[src/rtl/cardio_svm_pkg.sv]
// Shared constants, coefficient ROM and vote helper for the sequential
// 3-class one-vs-one cardio SVM controller.
package cardio_svm_pkg;

    localparam int N_FEAT = 21;
    localparam int FEAT_W = 4;
    localparam int W_W    = 8;
    localparam int ACC_W  = 13;
    localparam int N_CLF  = 3;
    localparam int IN_W   = N_FEAT * FEAT_W;

    typedef enum logic [1:0] {
        ST_IDLE = 2'd0,
        ST_MAC  = 2'd1,
        ST_VOTE = 2'd2,
        ST_HOLD = 2'd3
    } state_e;

    typedef logic signed [W_W-1:0]   weight_t;
    typedef logic signed [ACC_W-1:0] acc_t;

    typedef struct packed {
        logic [1:0] cls;
        logic [5:0] votes;
    } vote_t;

    // Row c holds the weights of pairwise classifier c (0v1, 0v2, 1v2).
    localparam weight_t W [N_CLF][N_FEAT] = '{
        '{-8'sd12,  8'sd68, -8'sd28,  8'sd42,  8'sd8,   8'sd0,  -8'sd36,
          -8'sd40,  8'sd9,  -8'sd20, -8'sd8,  -8'sd3,  -8'sd16, -8'sd20,
          -8'sd17,  8'sd12, -8'sd13, -8'sd28, -8'sd11, -8'sd28, -8'sd3},
        '{-8'sd29,  8'sd21, -8'sd10,  8'sd34, -8'sd2,  -8'sd3,  -8'sd52,
          -8'sd46, -8'sd6,  -8'sd33,  8'sd1,  -8'sd4,  -8'sd2,  -8'sd9,
           8'sd10, -8'sd3,   8'sd25,  8'sd28,  8'sd34, -8'sd40, -8'sd6},
        '{ 8'sd1,   8'sd10, -8'sd13, -8'sd4,  -8'sd14, -8'sd15, -8'sd31,
          -8'sd23, -8'sd8,  -8'sd30,  8'sd10, -8'sd1,   8'sd5,   8'sd3,
           8'sd24, -8'sd8,   8'sd20,  8'sd37,  8'sd25, -8'sd18, -8'sd1}
    };

    localparam acc_t INTERCEPT [N_CLF] = '{13'sd1374, 13'sd346, -13'sd231};

    function automatic weight_t weight_at(input logic [1:0] c, input logic [4:0] f);
        weight_t w;
        if ((c < 2'd3) && (f < 5'd21)) begin
            w = W[c][f];
        end else begin
            w = 8'sd0;
        end
        return w;
    endfunction

    // Index 3 is reached when the last classifier finishes; nothing uses it.
    function automatic acc_t intercept_at(input logic [1:0] c);
        acc_t v;
        case (c)
            2'd0:    v = INTERCEPT[0];
            2'd1:    v = INTERCEPT[1];
            2'd2:    v = INTERCEPT[2];
            default: v = 13'sd0;
        endcase
        return v;
    endfunction

    function automatic vote_t vote_argmax(input logic [2:0] d);
        vote_t      r;
        logic [1:0] s0;
        logic [1:0] s1;
        logic [1:0] s2;
        logic [1:0] best;
        logic [1:0] best_sum;
        s0 = {1'b0, ~d[0]} + {1'b0, ~d[1]};
        s1 = {1'b0,  d[0]} + {1'b0, ~d[2]};
        s2 = {1'b0,  d[1]} + {1'b0,  d[2]};
        if (s0 >= s1) begin
            best     = 2'd0;
            best_sum = s0;
        end else begin
            best     = 2'd1;
            best_sum = s1;
        end
        if (best_sum >= s2) begin
            r.cls = best;
        end else begin
            r.cls = 2'd2;
        end
        r.votes = {s0, s1, s2};
        return r;
    endfunction

endpackage

[src/rtl/cardio_svm_seq_ctrl_if.sv]
// Sample-in / result-out valid-ready bundle of the sequential SVM controller.
interface cardio_svm_seq_ctrl_if;
    import cardio_svm_pkg::*;

    logic            in_valid;
    logic            in_ready;
    logic [IN_W-1:0] in_data;
    logic            out_valid;
    logic            out_ready;
    logic [1:0]      out_class;
    logic [5:0]      out_votes;

    modport master (
        output in_valid, in_data, out_ready,
        input  in_ready, out_valid, out_class, out_votes
    );

    modport slave (
        input  in_valid, in_data, out_ready,
        output in_ready, out_valid, out_class, out_votes
    );

endinterface

[src/rtl/svm_mac_unit.sv]
// Single unsigned 4-bit x signed 8-bit multiplier feeding a 13-bit wrapping
// accumulator; load takes priority over accumulate.
module svm_mac_unit
    import cardio_svm_pkg::*;
(
    input  logic              clk,
    input  logic              rst,
    input  logic              load_i,
    input  logic              acc_en_i,
    input  acc_t              load_val_i,
    input  logic [FEAT_W-1:0] feat_i,
    input  weight_t           w_i,
    output acc_t              sum_o
);

    acc_t               acc_q;
    acc_t               acc_d;
    logic signed [11:0] feat_x_s;
    logic signed [11:0] w_x_s;
    logic signed [11:0] prod_s;

    // Product fits in 12 bits (15 * -128 = -1920); the add wraps at 13 bits.
    always_comb begin
        feat_x_s = {7'd0, feat_i};
        w_x_s    = {{4{w_i[W_W-1]}}, w_i};
        prod_s   = feat_x_s * w_x_s;
        sum_o    = acc_q + {prod_s[11], prod_s};
        if (load_i) begin
            acc_d = load_val_i;
        end else if (acc_en_i) begin
            acc_d = sum_o;
        end else begin
            acc_d = acc_q;
        end
    end

    // Accumulator register.
    always_ff @(posedge clk or posedge rst) begin
        if (rst) begin
            acc_q <= 13'sd0;
        end else begin
            acc_q <= acc_d;
        end
    end

endmodule

[src/rtl/cardio_svm_seq_ctrl.sv]
// Sequential one-vs-one SVM controller: 63 MAC cycles over three pairwise
// classifiers, one vote cycle, then the result is held until consumed.
module cardio_svm_seq_ctrl
    import cardio_svm_pkg::*;
(
    input  logic                 clk,
    input  logic                 rst,
    cardio_svm_seq_ctrl_if.slave bus,
    output logic                 busy
);

    state_e          state_q;
    state_e          state_d;
    logic [1:0]      c_q;
    logic [1:0]      c_d;
    logic [4:0]      f_q;
    logic [4:0]      f_d;
    logic [2:0]      dec_q;
    logic [2:0]      dec_d;
    logic [IN_W-1:0] feat_q;
    logic [IN_W-1:0] feat_d;
    logic            out_valid_q;
    logic            out_valid_d;
    logic [1:0]      out_class_q;
    logic [1:0]      out_class_d;
    logic [5:0]      out_votes_q;
    logic [5:0]      out_votes_d;

    logic              mac_load_s;
    logic              mac_acc_en_s;
    acc_t              mac_load_val_s;
    acc_t              mac_sum_s;
    logic [FEAT_W-1:0] feat_sel_s;
    weight_t           weight_sel_s;
    vote_t             vote_s;

    assign feat_sel_s   = feat_q[{f_q, 2'b00} +: FEAT_W];
    assign weight_sel_s = weight_at(c_q, f_q);
    assign vote_s       = vote_argmax(dec_q);

    svm_mac_unit u_mac (
        .clk        (clk),
        .rst        (rst),
        .load_i     (mac_load_s),
        .acc_en_i   (mac_acc_en_s),
        .load_val_i (mac_load_val_s),
        .feat_i     (feat_sel_s),
        .w_i        (weight_sel_s),
        .sum_o      (mac_sum_s)
    );

    // Next-state, counter, decision-bit and output-register logic.
    always_comb begin
        state_d        = state_q;
        c_d            = c_q;
        f_d            = f_q;
        dec_d          = dec_q;
        feat_d         = feat_q;
        out_valid_d    = out_valid_q;
        out_class_d    = out_class_q;
        out_votes_d    = out_votes_q;
        mac_load_s     = 1'b0;
        mac_acc_en_s   = 1'b0;
        mac_load_val_s = intercept_at(2'd0);
        case (state_q)
            ST_IDLE: begin
                if (bus.in_valid) begin
                    feat_d     = bus.in_data;
                    mac_load_s = 1'b1;
                    c_d        = 2'd0;
                    f_d        = 5'd0;
                    dec_d      = 3'b000;
                    state_d    = ST_MAC;
                end else begin
                    state_d = ST_IDLE;
                end
            end
            ST_MAC: begin
                mac_acc_en_s = 1'b1;
                if (f_q == 5'd20) begin
                    case (c_q)
                        2'd0:    dec_d[0] = mac_sum_s[ACC_W-1];
                        2'd1:    dec_d[1] = mac_sum_s[ACC_W-1];
                        2'd2:    dec_d[2] = mac_sum_s[ACC_W-1];
                        default: dec_d    = dec_q;
                    endcase
                    // Seed the next classifier in the same cycle its predecessor closes.
                    f_d            = 5'd0;
                    mac_load_s     = 1'b1;
                    mac_load_val_s = intercept_at(c_q + 2'd1);
                    if (c_q == 2'd2) begin
                        state_d = ST_VOTE;
                    end else begin
                        c_d = c_q + 2'd1;
                    end
                end else begin
                    f_d = f_q + 5'd1;
                end
            end
            ST_VOTE: begin
                out_class_d = vote_s.cls;
                out_votes_d = vote_s.votes;
                out_valid_d = 1'b1;
                state_d     = ST_HOLD;
            end
            ST_HOLD: begin
                if (bus.out_ready) begin
                    out_valid_d = 1'b0;
                    state_d     = ST_IDLE;
                end else begin
                    state_d = ST_HOLD;
                end
            end
            default: begin
                state_d = ST_IDLE;
            end
        endcase
    end

    // State and datapath registers.
    always_ff @(posedge clk or posedge rst) begin
        if (rst) begin
            state_q     <= ST_IDLE;
            c_q         <= 2'd0;
            f_q         <= 5'd0;
            dec_q       <= 3'b000;
            feat_q      <= '0;
            out_valid_q <= 1'b0;
            out_class_q <= 2'd0;
            out_votes_q <= 6'd0;
        end else begin
            state_q     <= state_d;
            c_q         <= c_d;
            f_q         <= f_d;
            dec_q       <= dec_d;
            feat_q      <= feat_d;
            out_valid_q <= out_valid_d;
            out_class_q <= out_class_d;
            out_votes_q <= out_votes_d;
        end
    end

    assign bus.in_ready  = (state_q == ST_IDLE);
    assign bus.out_valid = out_valid_q;
    assign bus.out_class = out_class_q;
    assign bus.out_votes = out_votes_q;
    assign busy          = (state_q != ST_IDLE);

endmodule

[src/flat_wrapper.sv]
// flat-port wrapper written by rule: the top's interface ports become plain ports
module cardio_svm_seq_ctrl_flat import cardio_svm_pkg::*;
  (clk, rst, busy, bus_in_valid, bus_in_data, bus_out_ready, bus_in_ready, bus_out_valid, bus_out_class, bus_out_votes);
  cardio_svm_seq_ctrl_if bus_i ();
  input  logic clk;
  input  logic rst;
  output logic busy;
  input wire logic [$bits(bus_i.in_valid)-1:0] bus_in_valid;
  input wire logic [$bits(bus_i.in_data)-1:0] bus_in_data;
  input wire logic [$bits(bus_i.out_ready)-1:0] bus_out_ready;
  output wire logic [$bits(bus_i.in_ready)-1:0] bus_in_ready;
  output wire logic [$bits(bus_i.out_valid)-1:0] bus_out_valid;
  output wire logic [$bits(bus_i.out_class)-1:0] bus_out_class;
  output wire logic [$bits(bus_i.out_votes)-1:0] bus_out_votes;
  assign bus_i.in_valid = bus_in_valid;
  assign bus_i.in_data = bus_in_data;
  assign bus_i.out_ready = bus_out_ready;
  assign bus_in_ready = bus_i.in_ready;
  assign bus_out_valid = bus_i.out_valid;
  assign bus_out_class = bus_i.out_class;
  assign bus_out_votes = bus_i.out_votes;
  cardio_svm_seq_ctrl u_core (.clk(clk), .rst(rst), .bus(bus_i), .busy(busy));
endmodule
[config.mk]
export PLATFORM = asap7
export DESIGN_NAME = cardio_svm_seq_ctrl_flat
export DESIGN_NICKNAME = d
export VERILOG_FILES = /design/src/rtl/cardio_svm_pkg.sv /design/src/rtl/cardio_svm_seq_ctrl_if.sv /design/src/rtl/svm_mac_unit.sv /design/src/rtl/cardio_svm_seq_ctrl.sv /design/src/flat_wrapper.sv
export SDC_FILE = /design/constraint.sdc
export NUM_CORES = 1
export LEC_CHECK = 0
export ABC_AREA = 1
export ABC_CLOCK_PERIOD_IN_PS = 570
export BUFFER_PORTS_ARGS = -buffer_cell BUFx2_ASAP7_75t_R
export CAP_MARGIN = 5
export CORE_UTILIZATION = 35
export CORNER = BC
export CTS_BUF_LIST = BUFx4_ASAP7_75t_R
export CTS_CLUSTER_DIAMETER = 25
export DETAILED_ROUTE_END_ITERATION = 12
export HOLD_SLACK_MARGIN = 5.0
export SYNTH_ARGS = -nofsm -noshare
export SYNTH_HDL_FRONTEND = slang
export SYNTH_HIERARCHICAL = 1
export SYNTH_MINIMUM_KEEP_SIZE = 0
export SYNTH_SLANG_ARGS = --single-unit
export TNS_END_PERCENT = 50
[constraint.sdc]
# times in ps, capacitances in fF
create_clock -name clk -period 570 [get_ports clk]
set_input_delay 28.5 -clock clk [delete_from_list [all_inputs] [get_ports clk]]
set_output_delay 28.5 -clock clk [all_outputs]
set_load 1 [all_outputs]
**Word level (Yosys, flattened, before mapping)**

Index checks and enable logic that the tools add are counted.

- Register bits: 118

- Add/sub/neg operators: 6
- Multipliers: 1
- Order comparisons: 6
- Equality and inequality tests: 15
- Shift operators: 1
- Mux-type cells: 39
- Bitwise logic cells: 5
- Reduce and logical (&&, ||, !) cells: 16

Operators by type and width:

| operator | number |
|---|---|
| 168-bit binary-select mux with 2-bit select | 1 |
| 168-bit two-way mux | 2 |
| 84-bit by 8-bit variable part select with 4-bit output | 1 |
| 13-bit two-way mux | 4 |
| 8-bit binary-select mux with 5-bit select | 1 |
| 13-bit one-hot mux with 3 select lines | 1 |
| 8-bit two-way mux | 3 |
| 2-bit two-way mux | 8 |
| 4-bit AND reduction | 4 |
| 13-bit adder | 1 |
| 5-bit by 8-bit multiplier with 12-bit output | 1 |
| 5-bit two-way mux | 2 |
| 2-bit != test, second input constant | 5 |
| 5-bit one-hot mux with 2 select lines | 1 |
| 1-bit two-way mux | 9 |
| 2-bit equality test, second input constant | 4 |
| 2-bit one-hot mux with 4 select lines | 1 |
| 2-bit AND reduction | 4 |
| 2-bit nonzero test | 4 |
| 1-bit by 1-bit adder with 2-bit output | 3 |
| 2-bit by 1-bit equality test with 1-bit output, second input constant | 3 |
| 6-bit >= comparator, second input constant | 1 |
| 2-bit zero test | 3 |
| 3-bit two-way mux | 2 |
| 15 further kinds | 20 |

**Longest topological paths before layout**

Gate-level depths: netlist (run 1).

- Word-level depth: 13
- Mapped depth: 35
- Depth with buffers taken out: 33

**By module**

Netlist (run 1), hierarchy kept.

By module, submodules not included:

| module | times used | cells each | area each (um^2) | sequential area each (um^2) |
|---|---|---|---|---|
| cardio_svm_seq_ctrl | 1 | 761 | 98.123 | 39.045 |
| svm_mac_unit | 1 | 317 | 35.648 | 4.928 |

**Worst setup path after synthesis (run 1)**

Ideal clock, no wire load.

- Path kind: register -> register
- From: register u_core.f_q[0]
- To: register u_core.dec_q[1]
- Arrival time: 581.1 ps
- Slack: -25.9 ps
- Stages on the path, launching flop included: 34
- Buffers on the path: 3
- Clock period less this slack: 595.9 ps
- Path through: DFFASRHQNx1 -> BUFx3 -> BUFx2 -> NAND2x1 -> AOI21x1 -> OAI21x1 -> AOI21x1 -> OAI21x1 -> NAND2x1 -> BUFx6f -> AND2x2 -> AO21x1 -> OA21x2 -> XOR2x2 -> FAx1 -> INVx1 -> FAx1 -> INVx1 -> FAx1 -> INVx1 -> NOR2x1 -> OAI21x1 -> AO21x1 -> XOR2x2 -> XOR2x2 -> AOI21x1 -> OAI21x1 -> OAI21x1 -> AOI21x1 -> XOR2x1 -> INVx1 -> AND3x1 -> AND3x1 -> AO21x1

- Elaborated cells between the ends (all ways): 16
- Those cells by class: 1 x add/sub; 1 x mul; 1 x order compare; 2 x eq/ne; 1 x shift; 7 x mux; 1 x bitwise; 2 x reduce/logical

RTL lines:

| item | RTL line | source |
|---|---|---|
| start: declaration | cardio_svm_seq_ctrl.sv:16 | `logic [4:0] f_q;` |
| start signal: assignment | cardio_svm_seq_ctrl.sv:125 | `f_q <= 5'd0;` |
| start signal: assignment | cardio_svm_seq_ctrl.sv:134 | `f_q <= f_d;` |
| 84-bit by 8-bit variable part select with 4-bit output | cardio_svm_seq_ctrl.sv:37 | `assign feat_sel_s = feat_q[{f_q, 2'b00} +: FEAT_W];` |
| via u_core.feat_sel_s[2] | cardio_svm_seq_ctrl.sv:33 | `logic [FEAT_W-1:0] feat_sel_s;` |
| 5-bit by 8-bit multiplier with 12-bit output | svm_mac_unit.sv:26 | `prod_s = feat_x_s * w_x_s;` |
| 13-bit adder | svm_mac_unit.sv:27 | `sum_o = acc_q + {prod_s[11], prod_s};` |
| via u_core.mac_sum_s[12] | cardio_svm_seq_ctrl.sv:32 | `acc_t mac_sum_s;` |
| 1-bit two-way mux | cardio_svm_seq_ctrl.sv:81 | `case (c_q)` |
| 3-bit two-way mux | cardio_svm_seq_ctrl.sv:80 | `if (f_q == 5'd20) begin` |
| 3-bit one-hot mux with 2 select lines | cardio_svm_seq_ctrl.sv:65 | `case (state_q)` |
| end signal: assignment | cardio_svm_seq_ctrl.sv:126 | `dec_q <= 3'b000;` |
| end signal: assignment | cardio_svm_seq_ctrl.sv:135 | `dec_q <= dec_d;` |
| end: declaration | cardio_svm_seq_ctrl.sv:18 | `logic [2:0] dec_q;` |

The timed path passes the listed nets, and every way through them passes these cells. The select of a mux whose other input is x is not followed.
A chain may end at the register's enable or synchronous reset.

**Worst setup path after layout (run 1)**

- From: register u_core.f_q[1]
- To: register u_core.dec_q[1]

- Longest elaborated chain between the ends: 10
- Elaborated cells between the ends (all ways): 16
- Those cells by class: 1 x add/sub; 1 x mul; 1 x order compare; 2 x eq/ne; 1 x shift; 7 x mux; 1 x bitwise; 2 x reduce/logical

RTL lines:

| item | RTL line | source |
|---|---|---|
| 5-bit NOT with 6-bit output (not written as such) | cardio_svm_pkg.sv:45 | `w = W[c][f];` |
| 8-bit binary-select mux with 5-bit select | cardio_svm_pkg.sv:45 |  |
| 8-bit two-way mux (not written as such) (2 in series) | cardio_svm_pkg.sv:45 |  |
| 8-bit two-way mux * | cardio_svm_pkg.sv:44 | `if ((c < 2'd3) && (f < 5'd21)) begin` |
| via u_core.weight_sel_s[4] | cardio_svm_seq_ctrl.sv:34 | `weight_t weight_sel_s;` |
| 5-bit by 8-bit multiplier with 12-bit output * | svm_mac_unit.sv:26 |  |
| 13-bit adder * | svm_mac_unit.sv:27 |  |
| via u_core.mac_sum_s[12] | cardio_svm_seq_ctrl.sv:32 |  |
| 1-bit two-way mux * | cardio_svm_seq_ctrl.sv:81 |  |
| 3-bit two-way mux * | cardio_svm_seq_ctrl.sv:80 |  |
| 3-bit one-hot mux with 2 select lines * | cardio_svm_seq_ctrl.sv:65 |  |

The timed path passes the listed nets; every way through them passes the cells marked *. The select of a mux whose other input is x is not followed.

==> run metrics, run 1 <==
Slew Limit Fails=0; GR Overflow Total=0; Cells after DPL=1508; clock skew=6.71 ps; slowest CP cell=DFFASRHQNx1; clock sinks=116; mapped cell area=134 um^2; WL final=2.93 mm; n_diodes=0; first-pass GRT wire length=4.91 mm; routed vias/inst=5.94; clk root buf=BUFx4; routed length on M2=1.09 mm; max-cap violations=0; placement row count=72; routed len/inst=1.61 um; I/O Buffers=98; min-delay worst type=input pin to async pin; Hold Slack=11.6 ps; Syn-to-layout area delta=36.6%; RSZ-0062 raised after global routing=yes; DRT Pass-1 Iters=4; M4 wire len=175 um; Critical Path AT=629 ps; kind of start point of the critical path=flip-flop; Worst VDD drop=3070 uV; power per cell area=6030 nW/um^2; vias=10800; DRC Markers=0; setup TNS=-17.0 ps; Setup violations, final=2; die area=464 um^2; Initial Util=35.3%; nets@finish=1764; Rel. slew slack=23.2%; CTS Buf Count=17; hpwl dp=2.20 mm; WP data required=615 ps; IO Pins=99; critical path type=flip-flop to flip-flop; share of layout cells above drive strength 1=41.2%; Die Height=21.5 um; failing checks=setup timing; core area=379 um^2; WL M3=1.60 mm; Final Non-Filler Cells=1815; Peak Freq=1710 MHz; Syn. warnings=34; CP max stage delay=54 ps; r2r startpoint=u_core/f_q[1]; vias in the first global route=10700; GPL Wtd Cong=0.568; largest net degree at the start of global routing=75; Iteration-0 DRC Markers=199; average size of a mapped cell=0.124 um^2; worst slew pin tran=246 ps; Final ANT Viol Nets=0; Critical Path End Type=flip-flop; Highest Signal Layer=M5; clock-pin slew on the worst setup and hold paths=18 ps; setup slack after layout=-13.3 ps; GRT Total Usage=8.14%; Final Cell Area=183 um^2; clock buffer depth=2; crit-path max FO=6; clock latency on the worst-skew pair=60 ps; final critical-path share of the clock period=102%; CTS H-tree depth=4; outcome=finished, violations left; Min Clock Period, post-route=583 ps; Hold Violations, Final=0; CTS tree=done; placed instance area=158 um^2; die width=21.5 um; P_leak=0.117 uW; Synth Instances=1077; DP Worst Slack=-15.2 ps; crit path from=u_core/f_q[1]
## cell usage in the layout, fill, tap and decap left out, types with 44 or more instances in the layout
master and n:
AND2x2 44, AO21x1 127, AOI21x1 75, BUFx2 357, BUFx3 112, DFFASRHQNx1 116
INVx1 129, NAND2x1 110, NOR2x1 159, OAI21x1 76, TIEHIx1 116
## critical path, delay by kind of cell (launching register included)
| kind | cells | cell delay [ps] |
|---|---|---|
| xor+xnor | 3 | 72 |
| buf+inv | 6 | 83 |
| fa+ha+maj | 2 | 64 |
| compound gates | 7 | 72 |
| flops | 1 | 54 |
| simple gates | 14 | 217 |
## power breakdown
group / internal [uW] / switching, uW
Combinational: 290 / 251
Clock: 87.4 / 141
Sequential: 307 / 26.1
Total: 684 / 418
## cell type report
type | instances | area [um^2]
Clock buffer | 17 | 1.74
Tap cell | 144 | 4.20
Inverter | 140 | 6.39
Sequential cell | 116 | 44.0
Fill cell | 1919 | 196
Multi-Input combinational cell | 763 | 79.1
Tie cell | 118 | 5.16
Timing Repair Buffer | 502 | 40.8
Clock inverter | 15 | 1.33
## sequential cells by signal, summed over array words and instances, names as in the netlist, 2 cells and up
name	count
u_core/feat_q	84
u_core/u_mac/acc_q	13
u_core/bus.out_votes	5
u_core/f_q	5
u_core/dec_q	3
u_core/c_q	2
u_core/state_q	2
## what timing repair did
item / CTS / global route
setup endpoints to repair: 3 / 3
hold buffers: 256 / 1
setup buffers: 11 / 5
resized for setup: 8 / 9
pin swaps: 12 / 28
endpoints found under the hold margin: 100 / 1
gates cloned: 2 / 0
## layer usage
layer,up-vias,GRT usage [%]
M4,76,2.36
M3,399,18.1
M1,4429,-
M5,0,1.71
M7,-,0
M6,0,0
M2,5878,17.2
## stage by stage
step / util [%] / total power, uW
5_1_grt: 48.2 / 1140
3_3_place_gp: 41.8 / 828
2_1_floorplan: - / 739
3_5_place_dp: 41.8 / 831
6_report: 48.2 / 1100
4_1_cts: 48.0 / 1100
## path summary, 6_finish.rpt
path                                            to  slack, ps  cells after the start
max reg2reg                        u_core/dec_q[1]        -13                     32
max                                u_core/dec_q[1]        -13                     32
min                          u_core/u_mac/acc_q[5]         12                      4
max in group asynchronous        u_core/feat_q[39]        420                      4
min in group clk                 u_core/feat_q[79]         14                      5
min reg2reg                u_core/bus.out_votes[0]         38                      1
Power figures use the tool's default switching activity.
==> run 2, diff against run 1 <==
==> constraint.sdc (replaced) <==
# times in ps, capacitances in fF
create_clock -name clk -period 570 [get_ports clk]
set_input_delay 57 -clock clk [delete_from_list [all_inputs] [get_ports clk]]
set_output_delay 57 -clock clk [all_outputs]
set_load 1 [all_outputs]
==> run metrics, run 2 (synthesis gave the netlist of run 1 again) <==
Slew Limit Fails=0; clock-pin slew on the worst setup and hold paths=18 ps; sequential cell area=44.0 um^2; GR Overflow Total=0; Hold Violations, Final=0; final critical-path share of the clock period=102%; core area=379 um^2; WL final=2.80 mm; Die Height=21.5 um; clock buffer depth=2; Multi-input gate area=79.6 um^2; Final Power=1070 uW; die width=21.5 um; critical path type=flip-flop to flip-flop; slowest CP cell=DFFASRHQNx1; hpwl dp=2.20 mm; Final ANT Viol Nets=0; die area=464 um^2; CP max stage delay=54 ps; Initial Util=35.3%; Critical Path AT=627 ps; final-layout fill cell count=1945; worst slew pin tran=246 ps; min-delay worst type=input pin to flip-flop; Critical Path End Type=flip-flop; first-pass GRT wire length=4.60 mm; Iteration-0 DRC Markers=196; most frequent cells in the layout=BUFx2, NOR2x1, INVx1, AO21x1; placement row count=72; clock sinks=116; n_diodes=0; power per cell area=6330 nW/um^2; IO Pins=99; CTS tree=done; Rel. slew slack=23.1%; vias in the first global route=9531; DRC Markers=0; DRT Pass-1 Iters=4; clock latency on the worst-skew pair=59 ps; Final Cell Area=170 um^2; nets@finish=1576; largest net degree at the start of global routing=75; Syn-to-layout area delta=26.9%; max FFs per register=84; leading cell type in the layout, fill and taps excluded=BUFx2; vias=9981; kind of start point of the critical path=flip-flop; Min Clock Period, post-route=583 ps; I/O Buffers=98; outcome=finished, violations left; WP data required=614 ps; setup slack after layout=-13.0 ps; GPL Wtd Cong=0.568; P_leak=0.109 uW; RSZ-0062 raised after global routing=yes; GRT Total Usage=7.70%; CTS Buf Count=17; crit-path max FO=6; Worst VDD drop=3140 uV; routed vias/inst=6.13; placed instance area=158 um^2; Most flops, register=u_core/feat_q; clock skew=5.70 ps; Peak Freq=1720 MHz; CTS H-tree depth=4; max-cap violations=0; clk root buf=BUFx4; failing checks=setup timing; share of layout cells above drive strength 1=34.3%; Largest regs=u_core/feat_q x84, u_core/u_mac/acc_q x13; routed len/inst=1.72 um; Setup violations, final=2
run 2: cell count changes in the layout (fill, tap and decap cells not counted), sizes merged:
cell	change
BUF	-188
run 2: per-stage QoR:
| stage | worst slack [ps] | cells | util, % | setup TNS, ps | hold slack (ps) |
|---|---|---|---|---|---|
| 4_1_cts | -18.1 | 1590 | 43.8 | -29.6 | 5.03 |
| 5_1_grt | -34.5 | 1627 | 44.8 | -78.3 | 5.12 |
| 2_1_floorplan | -8.21 | 1192 | - | -8.21 | 36.9 |
| 3_5_place_dp | -15.2 | 1508 | 41.8 | -20.3 | 38.2 |
| 6_report | -13.0 | 1627 | 44.8 | -14.5 | 11.2 |
| 3_3_place_gp | -8.53 | 1508 | 41.8 | -8.53 | 38.0 |
run 2: worst paths after layout:
path / start / endpoint / slack [ps] / depth (start not counted)
hold / removal: bus_in_data[4] / u_core/feat_q[4] / 11 / 2
setup reg to reg: u_core/f_q[1] / u_core/dec_q[1] / -13 / 29
setup / recovery: u_core/f_q[1] / u_core/dec_q[1] / -13 / 29
min in group asynchronous: rst / u_core/u_mac/acc_q[5] / 17 / 2
max in group asynchronous: rst / u_core/feat_q[39] / 402 / 3
hold reg to reg: u_core/bus.out_votes[0] / u_core/bus.out_votes[0] / 38 / 1
run 2: final cells by class:
class                   instances  area share, %
tie cells                     118           3.04
clock inverters                15          0.782
repair buffers                314           16.1
clock buffers                  17           1.02
multi-input cells             763           46.9
inverters                     140           3.78
well taps                     144           2.47
flip-flops and latches        116           25.9
run 2: critical path, delay by kind of cell, from the launching register on:
| kind | cells | cell delay [ps] |
|---|---|---|
| AO/OA/AOI/OAI | 9 | 117 |
| buffers and inverters | 5 | 79 |
| flip-flops | 1 | 54 |
| adder cells (fa/ha/maj) | 2 | 74 |
| AND/OR/NAND/NOR | 8 | 113 |
| XOR/XNOR | 5 | 124 |
run 2: timing repair:
action / in CTS / in global routing
hold endpoints to repair: 37 / 29
setup buffers: 11 / 8
resized for setup: 8 / 22
cloned: 2 / 0
pin swaps: 12 / 43
hold buffers: 37 / 29
setup endpoints to repair: 3 / 4
run 2: where the power goes:
part / internal, uW / leakage, uW / switching (uW)
Combinational: 270 / 0.0926 / 245
Clock: 87.3 / 0.00229 / 139
Sequential: 307 / 0.0141 / 25.9
Total: 665 / 0.109 / 410
run 2: per-layer routing:
metal  vias to the layer above  share of wire [%]  GRT usage [%]  routed length, um
M6                           0                  0              0                  0
M1                        4053                  -              -                  -
M4                          77                5.5           2.43                154
M3                         329                 53           16.6               1490
M5                           0                2.5           1.75                 70
M2                        5522                 39           16.6               1080
M7                           -                  0              0                  0
